File: config.mk
export PLATFORM = ihp-sg13g2
export DESIGN_NAME = lru_eviction_policy_multiset_flat
export DESIGN_NICKNAME = d
export VERILOG_FILES = /design/src/rtl/lru_eviction_policy_multiset_if.sv /design/src/rtl/lru_eviction_policy_multiset.sv /design/src/flat_wrapper.sv
export SDC_FILE = /design/constraint.sdc
export NUM_CORES = 1
export LEC_CHECK = 0
export ABC_CLOCK_PERIOD_IN_PS = 3100
export BUFFER_PORTS_ARGS = -buffer_cell sg13g2_buf_4
export CAP_MARGIN = 20
export CORE_ASPECT_RATIO = 0.8
export CORE_UTILIZATION = 44
export DETAILED_ROUTE_END_ITERATION = 16
export MAX_ROUTING_LAYER = Metal4
export SLEW_MARGIN = 20
export SYNTH_ARGS = -nofsm -noshare
export SYNTH_HDL_FRONTEND = slang
export SYNTH_SLANG_ARGS = --single-unit
File: constraint.sdc
create_clock -name clk -period 3.1 [get_ports clk]
set_input_delay 0.31 -clock clk [delete_from_list [all_inputs] [get_ports clk]]
set_output_delay 0.31 -clock clk [all_outputs]
set_load 0.03 [all_outputs]
File: src/rtl/lru_eviction_policy_multiset_if.sv
// Controller-to-policy bundle: hit/allocate updates, victim request and the registered result.
interface lru_eviction_policy_multiset_if #(
    parameter int NUM_WAYS  = 4,
    parameter int SET_WIDTH = 4
);
    logic                 hitValid;
    logic [SET_WIDTH-1:0] hitSet;
    logic [NUM_WAYS-1:0]  hitWay;
    logic                 allocateValid;
    logic [SET_WIDTH-1:0] allocateSet;
    logic [NUM_WAYS-1:0]  allocateWay;
    logic                 evictReq;
    logic [SET_WIDTH-1:0] evictSet;
    logic [NUM_WAYS-1:0]  validMask;
    logic [NUM_WAYS-1:0]  lockMask;
    logic [NUM_WAYS-1:0]  evictionTarget;
    logic                 evictionReady;
    logic                 evictionFail;

    modport master (
        output hitValid, hitSet, hitWay,
        output allocateValid, allocateSet, allocateWay,
        output evictReq, evictSet, validMask, lockMask,
        input  evictionTarget, evictionReady, evictionFail
    );

    modport slave (
        input  hitValid, hitSet, hitWay,
        input  allocateValid, allocateSet, allocateWay,
        input  evictReq, evictSet, validMask, lockMask,
        output evictionTarget, evictionReady, evictionFail
    );
endinterface

File: src/rtl/lru_eviction_policy_multiset.sv
// Multi-set true-LRU policy: per-set age permutations, hit/allocate touches,
// victim selection preferring unlocked invalid ways, registered one-hot result.
module lru_eviction_policy_multiset #(
    parameter int NUM_WAYS  = 4,
    parameter int NUM_SETS  = 16,
    parameter int SET_WIDTH = (NUM_SETS > 1) ? $clog2(NUM_SETS) : 1,
    parameter int AGE_WIDTH = $clog2(NUM_WAYS)
) (
    input  logic clk,
    input  logic reset,
    lru_eviction_policy_multiset_if.slave bus
);
    typedef logic [NUM_WAYS-1:0][AGE_WIDTH-1:0] ages_t;
    localparam logic [NUM_WAYS-1:0] ONE = {{(NUM_WAYS-1){1'b0}}, 1'b1};

    function automatic logic is_onehot(input logic [NUM_WAYS-1:0] v);
        return (v != '0) && ((v & (v - ONE)) == '0);
    endfunction

    // Touched way becomes MRU; only ways younger than it age by one.
    function automatic ages_t touch(input ages_t a, input logic [NUM_WAYS-1:0] way);
        logic [AGE_WIDTH-1:0] touched_age;
        ages_t                res;
        touched_age = '0;
        for (int w = 0; w < NUM_WAYS; w++) begin
            if (way[w]) touched_age = touched_age | a[w];
        end
        for (int w = 0; w < NUM_WAYS; w++) begin
            if (way[w])                   res[w] = '0;
            else if (a[w] < touched_age)  res[w] = a[w] + 1'b1;
            else                          res[w] = a[w];
        end
        return res;
    endfunction

    ages_t r_age      [NUM_SETS];
    ages_t w_age_hit  [NUM_SETS];
    ages_t w_age_next [NUM_SETS];

    logic w_hit_ok;
    logic w_alloc_ok;
    assign w_hit_ok   = bus.hitValid      && is_onehot(bus.hitWay);
    assign w_alloc_ok = bus.allocateValid && is_onehot(bus.allocateWay);

    // Hit is applied before allocate so a same-set allocate always ends MRU.
    genvar gi;
    generate
        for (gi = 0; gi < NUM_SETS; gi++) begin : g_set
            assign w_age_hit[gi] = (w_hit_ok && bus.hitSet == SET_WIDTH'(gi))
                                 ? touch(r_age[gi], bus.hitWay) : r_age[gi];
            assign w_age_next[gi] = (w_alloc_ok && bus.allocateSet == SET_WIDTH'(gi))
                                  ? touch(w_age_hit[gi], bus.allocateWay) : w_age_hit[gi];
        end
    endgenerate

    always_ff @(posedge clk or posedge reset) begin
        if (reset) begin
            for (int s = 0; s < NUM_SETS; s++) begin
                for (int w = 0; w < NUM_WAYS; w++) begin
                    r_age[s][w] <= AGE_WIDTH'(w);
                end
            end
        end else begin
            for (int s = 0; s < NUM_SETS; s++) begin
                r_age[s] <= w_age_next[s];
            end
        end
    end

    ages_t                w_sel_age;
    logic [NUM_WAYS-1:0]  w_cand;
    logic [NUM_WAYS-1:0]  w_invalid;
    logic [NUM_WAYS-1:0]  w_victim;
    logic                 w_fail;
    logic                 w_found;
    logic [AGE_WIDTH-1:0] w_best_age;

    // Selection reads pre-update ages, so same-cycle touches are not visible.
    always_comb begin
        w_sel_age  = r_age[0];
        w_victim   = '0;
        w_fail     = 1'b0;
        w_found    = 1'b0;
        w_best_age = '0;
        for (int s = 0; s < NUM_SETS; s++) begin
            if (bus.evictSet == SET_WIDTH'(s)) w_sel_age = r_age[s];
        end
        w_cand    = ~bus.lockMask;
        w_invalid = w_cand & ~bus.validMask;
        if (w_invalid != '0) begin
            w_victim = w_invalid & (~w_invalid + ONE);
        end else if (w_cand == '0) begin
            w_fail = 1'b1;
        end else begin
            for (int w = 0; w < NUM_WAYS; w++) begin
                if (w_cand[w] && (!w_found || w_sel_age[w] > w_best_age)) begin
                    w_found    = 1'b1;
                    w_best_age = w_sel_age[w];
                    w_victim   = ONE << w;
                end
            end
        end
    end

    logic [NUM_WAYS-1:0] r_target;
    logic                r_ready;
    logic                r_fail;

    always_ff @(posedge clk or posedge reset) begin
        if (reset) begin
            r_target <= '0;
            r_ready  <= 1'b0;
            r_fail   <= 1'b0;
        end else begin
            r_ready <= bus.evictReq;
            if (bus.evictReq) begin
                r_target <= w_victim;
                r_fail   <= w_fail;
            end
        end
    end

    assign bus.evictionTarget = r_target;
    assign bus.evictionReady  = r_ready;
    assign bus.evictionFail   = r_fail;
endmodule

File: src/flat_wrapper.sv
// flat-port wrapper written by rule: the top's interface ports become plain ports
module lru_eviction_policy_multiset_flat 
#(
    parameter int NUM_WAYS  = 4,
    parameter int NUM_SETS  = 16,
    parameter int SET_WIDTH = (NUM_SETS > 1) ? $clog2(NUM_SETS) : 1,
    parameter int AGE_WIDTH = $clog2(NUM_WAYS)
)
  (clk, reset, bus_hitValid, bus_hitSet, bus_hitWay, bus_allocateValid, bus_allocateSet, bus_allocateWay, bus_evictReq, bus_evictSet, bus_validMask, bus_lockMask, bus_evictionTarget, bus_evictionReady, bus_evictionFail);
  lru_eviction_policy_multiset_if #(.NUM_WAYS(NUM_WAYS), .SET_WIDTH(SET_WIDTH)) bus_i ();
  input  logic clk;
  input  logic reset;
  input wire logic [$bits(bus_i.hitValid)-1:0] bus_hitValid;
  input wire logic [$bits(bus_i.hitSet)-1:0] bus_hitSet;
  input wire logic [$bits(bus_i.hitWay)-1:0] bus_hitWay;
  input wire logic [$bits(bus_i.allocateValid)-1:0] bus_allocateValid;
  input wire logic [$bits(bus_i.allocateSet)-1:0] bus_allocateSet;
  input wire logic [$bits(bus_i.allocateWay)-1:0] bus_allocateWay;
  input wire logic [$bits(bus_i.evictReq)-1:0] bus_evictReq;
  input wire logic [$bits(bus_i.evictSet)-1:0] bus_evictSet;
  input wire logic [$bits(bus_i.validMask)-1:0] bus_validMask;
  input wire logic [$bits(bus_i.lockMask)-1:0] bus_lockMask;
  output wire logic [$bits(bus_i.evictionTarget)-1:0] bus_evictionTarget;
  output wire logic [$bits(bus_i.evictionReady)-1:0] bus_evictionReady;
  output wire logic [$bits(bus_i.evictionFail)-1:0] bus_evictionFail;
  assign bus_i.hitValid = bus_hitValid;
  assign bus_i.hitSet = bus_hitSet;
  assign bus_i.hitWay = bus_hitWay;
  assign bus_i.allocateValid = bus_allocateValid;
  assign bus_i.allocateSet = bus_allocateSet;
  assign bus_i.allocateWay = bus_allocateWay;
  assign bus_i.evictReq = bus_evictReq;
  assign bus_i.evictSet = bus_evictSet;
  assign bus_i.validMask = bus_validMask;
  assign bus_i.lockMask = bus_lockMask;
  assign bus_evictionTarget = bus_i.evictionTarget;
  assign bus_evictionReady = bus_i.evictionReady;
  assign bus_evictionFail = bus_i.evictionFail;
  lru_eviction_policy_multiset #(.NUM_WAYS(NUM_WAYS), .NUM_SETS(NUM_SETS), .SET_WIDTH(SET_WIDTH), .AGE_WIDTH(AGE_WIDTH)) u_core (.clk(clk), .reset(reset), .bus(bus_i));
endmodule
After elaboration in Yosys (flattened, before gate mapping). Index checks and enable logic that the tools add are counted.

Flip-flop bits (word level): 134. Bits of input ports: 33. Output and inout bits: 6.

$add $sub $neg: 131. Magnitude comparators: 131. Eq/ne operators: 45. Muxes and demuxes: 457. Bitwise logic cells: 103. Reductions and logical operators: 53.

Operators by type and width (number): 2-to-1 mux 2 bit (393); 2-to-1 mux 8 bit (47); adder 2 x 1 -> 2 bit (second input constant) (128); < comparator 2 bit (128); OR 2 bit (96); equality test 4 bit (second input constant) (24); equality test 4 x 3 -> 1 bit (second input constant) (12); logical AND 1 bit (39); equality test 4 x 2 -> 1 bit (second input constant) (6); zero test 4 bit (5); 2-to-1 mux 4 bit (5); AND 4 bit (4); equality test 4 x 1 -> 1 bit (second input constant) (3); 2-to-1 mux 1 bit (12); NOT 4 bit (3); nonzero test 4 bit (3); subtractor 4 x 1 -> 4 bit (second input constant) (2); greater-than comparator 2 bit (3); adder 4 x 1 -> 4 bit (second input constant) (1); zero test 1 bit (3); logical OR 1 bit (3).

Depth between registers and ports, before layout. Gate-level depths: netlist of the first run.

Depth in word-level cells: 37. Depth in mapped cells: 18. Gate-level depth less buffers: 10.

Worst setup path after synthesis of the first run. No wires, ideal clock.

Kind: input -> register. Start: in bus_hitWay[3]. End: reg u_core.r_age[32] in the netlist's numbering. Arrival time: 1.925 ns. Setup slack: 1.036 ns. Stages on the path: 14. Cells stage by stage: buf_8 xor2_1 mux2_2 o21ai_1 buf_8 buf_16 or4_1 buf_4 a221oi_1 a22oi_1 a21o_1 a221oi_1 o21ai_1 a221oi_1.

RTL lines: from (decl) (RTL line flat_wrapper.sv:15) `input wire logic [$bits(bus_i.hitWay)-1:0] bus_hitWay;`; to (signal, indexed assignment) (RTL line lru_eviction_policy_multiset.sv:60) `r_age[s][w] <= AGE_WIDTH'(w);`; to (signal, indexed assignment) (RTL line lru_eviction_policy_multiset.sv:65) `r_age[s] <= w_age_next[s];`; to (decl) (RTL line lru_eviction_policy_multiset.sv:36) `ages_t r_age [NUM_SETS];`.

==> results of run 1 <==
[placed cells by master, fill, tap and decap left out, types with 49 or more instances in the layout]
cell,instances
a221oi_1,93
nand4_1,90
buf_1,221
o21ai_1,262
nor2_1,153
nor3_1,50
nor2b_1,55
a21o_1,111
nand2b_1,127
nand3_1,81
and2_1,75
dfrbpq_1,134
inv_1,137
a21oi_1,220
a22oi_1,191
nand2_1,195
buf_16,49
[kinds of logic (layout without fill, tap and decap cells)]
kind of cell,Yosys count,in the layout
AO/OA/AOI/OAI,882,882
XOR/XNOR,2,2
buffers and inverters,565,464
flip-flops,134,134
multiplexers,20,20
AND/OR/NAND/NOR,994,994
[power by group]
group | switching, mW | total (mW) | internal (mW)
clock network | 0.816 | 3.11 | 2.29
logic | 1.88 | 3.04 | 1.17
registers | 0.610 | 3.63 | 3.02
total | 3.30 | 9.79 | 6.48
[worst max-delay path by stage]
stage,end,from,slack (ns)
after detailed placement,u_core.r_age[74],bus_hitWay[3],0.28
final,u_core.r_age[72],bus_hitWay[3],0.45
after floorplan,u_core.bus.evictionFail,reset,0.29
after global placement,u_core.r_age[80],bus_hitWay[2],0.39
after CTS,u_core.r_age[72],bus_hitWay[3],0.61
after global routing,u_core.r_age[72],bus_hitWay[3],0.34
[worst register-to-register path: stages (launching register included)]
cell	delay, ns
dfrbpq_1	0.23
a22oi_1	0.15
nand3_1	0.13
buf_1	0.15
nor2_1	0.08
or4_1	0.18
a221oi_1	0.31
a22oi_1	0.21
a21o_1	0.17
a221oi_1	0.24
o21ai_1	0.10
a221oi_1	0.15
[per-layer routing]
| metal | vias to the layer above | wire length [um] |
|---|---|---|
| Metal5 | - | 0 |
| Metal4 | 0 | 8192 |
| Metal3 | 1359 | 43060 |
| Metal2 | 9288 | 35240 |
| Metal1 | 8973 | - |
[registers in the layout, indices dropped and copies added (netlist names)]
name	cells
u_core.r_age	128
u_core.bus.evictionTarget	4
u_core.bus.evictionReady	1
u_core.bus.evictionFail	1
[through the flow]
| stage | power [mW] | hold slack [ns] | cell area, sq um |
|---|---|---|---|
| floorplan | 5.935 | 0.3422 | 30030 |
| global placement | 6.457 | 0.3142 | 28400 |
| detailed placement | 6.523 | 0.3092 | 28400 |
| CTS | 9.648 | 0.06442 | 30660 |
| global route | 10.18 | 0.07232 | 30660 |
| finish | 9.786 | 0.1224 | 30660 |
[area by class of cell]
cell class | instances | area share [%]
clock inverter | 6 | 0.1065
inverter | 135 | 2.432
timing repair buffer | 274 | 7.510
clock buffer | 49 | 7.250
multi-input combinational | 1898 | 61.29
sequential | 134 | 21.41
==> flow_summary.toml, run 1 <==
[global_routing]
top_usage_layer = "Metal2"
grtUsagemetal2_pct = 26.62
grt_usage_pct = 17.30
first_global_vias = 18490
grt_overflow = 0
grt_max_degree = 17
grt_pass1_wl_mm = 129.8
grtUsagemetal4_pct = 1.026
antenna_found_initial = 0
use_metal3_pct = 22.79

[finish]
final_nets = 2525
layout-drive-gt1-share_pct = 5.248
multiInputGateArea_sq_um = 18790
final_cells = 2496
seq_area_sq_um = 6565
antenna_cells = 0
postLayoutCoreUtil_pct = 45.63
fill_cells = 4188
area_delta_synth_final_pct = 2.084

[logic_synthesis]
syn_inst = 2597
yosysSeqAreaShare_pct = 21.86
synth_compound_area_share_pct = 30.90
synth_comb_area_leader = "compound AO/OA/AOI/OAI gates"
synth_area_leaders = "dfrbpq_1 22%, o21ai_1 7.9%, a22oi_1 6.9%, buf_1 6.7%, a21oi_1 6.6%"
synth-simple-area-share_pct = 30.22
synth_mux_area_share_pct = 1.348
yosys_most_used_dff = "dfrbpq_1"
syn_area_sq_um = 30030
syn_nets = 2630
synth_area_per_cell_sq_um = 11.56
yosys.cell_count.top_type = "buf_1"
netlist_top_cells_count = "277 x buf_1, 262 x o21ai_1, 220 x a21oi_1, 195 x nand2_1, 191 x a22oi_1"
yosysTopAreaCell = "dfrbpq_1"
synth_seq_cells = 134
synth_cell_types = 40
synthXorXnorAreaFrac_pct = 0.09669
synth_top_area_share_pct = 21.86
yosysWarnings = 1

[clock_tree]
clk_latency_ns = 0.30
cts-hold-fix-buffers = 0
clockBufferDepth = 3
cts_root_buf = "buf_16"
cts.clk_slew.worst_paths_ns = 0.02
cts_max_level = 5
cts_tree = "done"
cts_buffers = 49
cts_setup_buffers = 0
cts.sinks = 134
cts_resized = 0

[timing]
max_slew_margin_pct = 70.82
period_needed_ns = 2.649
setup_viol = 0
fanout_violations = 1
post-route-period-util_pct = 85.44
skew_ns = 0.006887
worst_slack_ns = 0.4514
max_freq_mhz = 377.6
tns_ns = 0
slew_viol_final = 0
worst_pin_slew_ns = 0.7316
hold_viol = 0
rsz0062_at_grt = "no"

[flow_run]
drv_cap = 0

[floorplan]
die_w_um = 327.1
die_area_sq_um = 87880
tap_cells = 0
initial_core_util_pct = 44.70
io_pins = 39
core_sq_um = 67180
die_h_um = 268.7
num_rows = 61

[critical_path]
worstPathCellList = "buf_4 -> xor2_1 -> mux2_2 -> o21ai_1 -> buf_2 -> nor3_1 -> a22oi_1 -> a221oi_1 -> a21oi_1 -> and3_1 -> a221oi_1"
critical_path.max_stage_delay_ns = 0.41
worst_path_max_delay_cell = "nor3_1"
worst-setup-path-type = "in -> reg"
crit_path_frequent_cell = "a221oi_1"
end_kind = "register"
worstPathArrival_ns = 2.80
path_depth = 11
reg2reg_from = "u_core.r_age[41]"
crit_buf_inv = 2
crit_family = "compound AO/OA/AOI/OAI gates"
cp.required_ns = 3.25
r2r_end = "u_core.r_age[44]"
cp-start-kind = "primary input"
rrSetupSlack_ns = 0.84
reg2regPathDepth = 11
crit_fanout = 8

[routing]
via_count = 19620
wl_per_cell_um = 34.65
wirelength_mm = 86.49
via_per_inst = 7.861
ant_nets = 0
drt_iter0_drc = 1943
dr.pass1.iters = 5
drc = 0

[placed_design]
gp_congestion = 0.7627
hpwl_mm = 68.22
place_inst = 2441
place_ws_ns = 0.2802
portBuffers = 38

[hold_path]
min_to = "u_core.bus.evictionReady"
min-delay-start = "bus_evictReq"
hold_depth = 1
hold_class = "in -> reg"

[power_and_ir_drop]
peakVddDrop_mv = 18.70
leakage_nw = 2426
cellPowerDensity_nw_per_um2 = 319.2

[outcome]
violations = "max-fanout violations"
outcome = "complete, but fails checks"
No activity file was read; power rests on OpenSTA's default activity.
==> run 2: changes to the inputs <==
--- a/config.mk
+++ b/config.mk
@@ -6,9 +6,8 @@
 export NUM_CORES = 1
 export LEC_CHECK = 0
 export ABC_CLOCK_PERIOD_IN_PS = 3100
-export BUFFER_PORTS_ARGS = -buffer_cell sg13g2_buf_4
+export BUFFER_PORTS_ARGS = -buffer_cell sg13g2_buf_2
 export CAP_MARGIN = 20
-export CORE_ASPECT_RATIO = 0.8
 export CORE_UTILIZATION = 44
 export DETAILED_ROUTE_END_ITERATION = 16
 export MAX_ROUTING_LAYER = Metal4
==> flow_summary.toml, run 2 (synthesized netlist as in run 1, its figures left out) <==
[timing]
post-route-period-util_pct = 81.17
hold_viol = 0
fanout_violations = 1
skew_ns = 0.01207
worst_pin_slew_ns = 0.5708
max_freq_mhz = 397.4
whs_ns = 0.05589
slew_viol_final = 0
max_slew_margin_pct = 77.23
tns_ns = 0
period_needed_ns = 2.516
rsz0062_at_grt = "no"
setup_viol = 0

[placed_design]
place_inst = 2445
portBuffers = 38
gp_congestion = 0.7367
hpwl_mm = 66.64
place_area_sq_um = 28210

[floorplan]
die_area_sq_um = 87770
tap_cells = 0
core_sq_um = 66990
die_w_um = 296.3
io_pins = 39
initial_core_util_pct = 44.83
die_h_um = 296.3
num_rows = 68

[global_routing]
grt_overflow = 0
grt_usage_pct = 16.72
antenna_found_initial = 0
first_global_vias = 18250
grt_pass1_wl_mm = 126.6
grt_max_degree = 17

[critical_path]
critical_path.max_stage_delay_ns = 0.41
worstPathCellList = "buf_2 -> xor2_1 -> mux2_2 -> o21ai_1 -> buf_2 -> buf_1 -> nor3_1 -> a22oi_1 -> a221oi_1 -> a21oi_1 -> and2_1 -> nor2b_1 -> a221oi_1"
worst_path_max_delay_cell = "nor3_1"
end_kind = "register"
crit_fanout = 8
cp-start-kind = "primary input"
cp.required_ns = 3.34
worst-setup-path-type = "in -> reg"
worstPathArrival_ns = 2.76
rrSetupSlack_ns = 0.89

[power_and_ir_drop]
comb_power_share_pct = 33.8
switching_power_mw = 3.135
switching_share_pct = 35.43
peakVddDrop_mv = 5.076
p_clk_share_pct = 25.3
power_frac_seq_pct = 40.9
cellPowerDensity_nw_per_um2 = 297.4
total_power_mw = 8.847
internal_power_mw = 5.710
leakage_nw = 2438

[routing]
drc = 0
via_per_inst = 7.864
drt_iter0_drc = 2185
ant_nets = 0
wl_per_cell_um = 33.46
dr.pass1.iters = 5
via_count = 19660
wirelength_mm = 83.65

[clock_tree]
cts_resized = 0
cts_max_level = 5
cts.clk_slew.worst_paths_ns = 0.02
cts_buffers = 49
cts_tree = "done"
cts_root_buf = "buf_8"
cts_setup_buffers = 0
cts.sinks = 134
clk_latency_ns = 0.39
cts-hold-fix-buffers = 0
clockBufferDepth = 3

[finish]
final_cell_mix = "262 x o21ai_1, 231 x buf_1, 220 x a21oi_1"
final_nets = 2529
fill_cells = 4273
largest_register = "u_core.r_age"
seq_area_sq_um = 6565
area_delta_synth_final_pct = -0.9545
final_cells = 2500
fin_area_sq_um = 29750
multiInputGateArea_sq_um = 18790
layout-drive-gt1-share_pct = 5.000
final_common_cell = "o21ai_1"
largest_reg_flops = 128
antenna_cells = 0

[outcome]
violations = "max-fanout violations"
outcome = "complete, but fails checks"

[flow_run]
drv_cap = 0

[hold_path]
hold_class = "in -> reg"
[run 2: changes by cell type in the layout (fill, tap and decap cells not counted), sizes merged]
cell,previous run,this run
buf,323,327
[run 2: through the flow]
| stage | util [%] | setup slack (ns) |
|---|---|---|
| final | 44.40 | 0.5836 |
| after global routing | 44.40 | 0.4428 |
| after CTS | 44.40 | 0.7237 |
| after detailed placement | 42.11 | 0.3060 |
| after global placement | 42.11 | 0.4018 |
| after floorplan | - | 0.2930 |
[run 2: power groups by stage]
stage | sequential (mW) | combinational, mW | clock (mW)
final | 3.62 | 2.99 | 2.24
after detailed placement | 3.62 | 2.88 | 0
after floorplan | 3.14 | 2.80 | 0
after CTS | 3.60 | 2.89 | 2.25
after global routing | 3.67 | 3.27 | 2.34
after global placement | 3.62 | 2.80 | 0
[run 2: metal layers]
| layer | wire [um] | vias up | track usage, % | share of wire [%] |
|---|---|---|---|---|
| Metal2 | 35360 | 9238 | 28.35 | 42 |
| Metal1 | - | 8986 | - | - |
| Metal3 | 38790 | 1435 | 19.85 | 46 |
| Metal5 | 0 | - | - | 0 |
| Metal4 | 9492 | 0 | 1.120 | 11 |
[run 2: layout make-up]
class,instances,area share (%)
Clock buffer,49,5.057
Clock inverter,6,0.1098
Inverter,135,2.507
Multi-Input combinational cell,1898,63.17
Sequential cell,134,22.07
Timing Repair Buffer,278,7.088
[run 2: critical path: cells and delay by family]
kind	cells	cell delay, ns
simple gates	3	0.62
xor+xnor	1	0.13
buf+inv	3	0.49
mux	1	0.12
compound gates	5	1.07
[run 2: final timing paths]
check / from / to / depth (start not counted)
max: bus_hitWay[2] / u_core.r_age[12] / 13
min in group asynchronous: reset / u_core.r_age[121] / 2
max reg2reg: u_core.r_age[73] / u_core.r_age[74] / 11
min reg2reg: u_core.bus.evictionFail / u_core.bus.evictionFail / 2
max in group asynchronous: reset / u_core.r_age[117] / 6
min: bus_evictReq / u_core.bus.evictionReady / 1
==> run 3: changes to the inputs <==
--- a/config.mk
+++ b/config.mk
@@ -5,7 +5,7 @@
 export SDC_FILE = /design/constraint.sdc
 export NUM_CORES = 1
 export LEC_CHECK = 0
-export ABC_CLOCK_PERIOD_IN_PS = 3100
+export ABC_CLOCK_PERIOD_IN_PS = 2500
 export BUFFER_PORTS_ARGS = -buffer_cell sg13g2_buf_2
 export CAP_MARGIN = 20
 export CORE_UTILIZATION = 44
==> constraint.sdc (replaced) <==
create_clock -name clk -period 2.5 [get_ports clk]
set_input_delay 0.25 -clock clk [delete_from_list [all_inputs] [get_ports clk]]
set_output_delay 0.25 -clock clk [all_outputs]
set_load 0.03 [all_outputs]
==> flow_summary.toml, run 3 (synthesized netlist as in run 1, its figures left out) <==
[flow_run]
drv_cap = 0

[timing]
setup_viol = 0
slew_viol_final = 0
period_needed_ns = 2.305
post-route-period-util_pct = 92.21
rsz0062_at_grt = "no"
hold_viol = 0
max_freq_mhz = 433.8
worst_pin_slew_ns = 0.4968
worst_slack_ns = 0.1948
max_slew_margin_pct = 80.19
skew_ns = 0.006981
fanout_violations = 1

[placed_design]
portBuffers = 38
gp_congestion = 0.7667
place_ws_ns = -0.08392
place_area_sq_um = 28780
hpwl_mm = 67.76

[power_and_ir_drop]
leakage_nw = 2410
power_frac_seq_pct = 40.7
total_power_mw = 11.07
cellPowerDensity_nw_per_um2 = 365.0
switching_share_pct = 35.69
peakVddDrop_mv = 11.86
comb_power_share_pct = 33.9
switching_power_mw = 3.952
internal_power_mw = 7.117
p_clk_share_pct = 25.4

[finish]
postLayoutCoreUtil_pct = 45.28
fin_area_sq_um = 30340
layout-drive-gt1-share_pct = 6.011
area_delta_synth_final_pct = 1.015
final_cell_mix = "264 x buf_1, 262 x o21ai_1, 220 x a21oi_1"
final_nets = 2591
largest_reg_flops = 128
antenna_cells = 0
fill_cells = 4237
largest_register = "u_core.r_age"
final_common_cell = "buf_1"

[global_routing]
use_metal3_pct = 20.28
grt_max_degree = 17
antenna_found_initial = 0
grtUsagemetal2_pct = 28.53
grt_usage_pct = 16.97
grt_pass1_wl_mm = 127.8
grtUsagemetal4_pct = 1.198
first_global_vias = 18220
grt_overflow = 0
top_usage_layer = "Metal2"

[outcome]
outcome = "complete, but fails checks"
violations = "max-fanout violations"

[clock_tree]
cts_buffers = 49
cts_tree = "done"
cts.sinks = 134
cts_max_level = 5
clk_latency_ns = 0.38
cts_root_buf = "buf_8"
cts_resized = 0
clockBufferDepth = 3
cts.clk_slew.worst_paths_ns = 0.03

[critical_path]
worstPathCellList = "buf_2 -> xor2_1 -> mux2_2 -> o21ai_1 -> buf_2 -> buf_2 -> nor3_1 -> a22oi_1 -> a221oi_1 -> a21oi_1 -> and2_1 -> nor2b_1 -> a221oi_1"
critical_path.max_stage_delay_ns = 0.38
crit_buf_inv = 3
cp.required_ns = 2.74
crit_family = "compound AO/OA/AOI/OAI gates"
reg2regPathDepth = 10
crit_path_frequent_cell = "buf_2"
worst_path_max_delay_cell = "a221oi_1"
worstPathArrival_ns = 2.55
path_depth = 13
crit_fanout = 8
end_kind = "register"
worst-setup-path-type = "in -> reg"
cp-start-kind = "primary input"

[routing]
drc = 0
drt_iter0_drc = 2022
via_per_inst = 7.780
dr.pass1.iters = 5
wl_per_cell_um = 33.32
via_count = 19930
ant_nets = 0
wirelength_mm = 85.36

[hold_path]
hold_depth = 3
hold_class = "in -> reg"

[floorplan]
io_pins = 39
die_h_um = 296.3
die_area_sq_um = 87770
num_rows = 68
core_sq_um = 66990
initial_core_util_pct = 44.83
die_w_um = 296.3
tap_cells = 0
-- run 3: cell types whose count changed in the layout (fill, tap and decap cells not counted), sizes merged --
| cell | previous run | this run |
|---|---|---|
| dlygate4sd3 | 0 | 1 |
| buf | 327 | 388 |
-- run 3: worst paths after layout --
kind | start | end | slack [ns]
max reg2reg | u_core.r_age[75] | u_core.r_age[74] | 0.36
min in group asynchronous | reset | u_core.r_age[72] | 0.22
min reg2reg | u_core.bus.evictionFail | u_core.bus.evictionFail | 0.29
min | bus_lockMask[3] | u_core.bus.evictionFail | 0.09
max in group asynchronous | reset | u_core.r_age[118] | 1.59
max | bus_hitWay[2] | u_core.r_age[12] | 0.19
-- run 3: layer usage --
layer,up-vias,routed length [um]
Metal2,9374,35890
Metal3,1449,39490
Metal4,0,9972
Metal5,-,0
Metal1,9109,-
-- run 3: power by group through the flow --
stage | logic [mW] | registers (mW) | clock network (mW)
final | 3.76 | 4.50 | 2.81
after global routing | 4.08 | 4.57 | 2.93
after CTS | 3.62 | 4.48 | 2.82
after detailed placement | 3.60 | 4.49 | 0
after global placement | 3.51 | 4.49 | 0
after floorplan | 3.47 | 3.88 | 0
-- run 3: tightest hold or removal path, cell delays in order --
cell     delay (ns)
buf_2          0.09
nand2_1        0.05
o21ai_1        0.05
-- run 3: final cells by class --
cell class / count / area [sq um] / share of cell area (%)
Timing Repair Buffer: 340 / 2698 / 8.894
Multi-Input combinational cell: 1898 / 18790 / 61.94
Clock inverter: 6 / 32.66 / 0.1077
Inverter: 135 / 747.5 / 2.464
Sequential cell: 134 / 6565 / 21.64
Clock buffer: 49 / 1504 / 4.958
-- run 3: what timing repair did --
item	4_1_cts	5_1_grt
hold endpoints to repair	1	0
hold buffers	1	0
setup buffers	0	0
-- run 3: through the flow --
step                      cells  hold WS, ns  setup TNS, ns
after floorplan            2597       0.2822              0
after global placement     2506       0.2772              0
after detailed placement   2506       0.2826        -0.2193
after CTS                  2562      0.04795              0
after global routing       2562      0.04915              0
final                      2562      0.08867              0
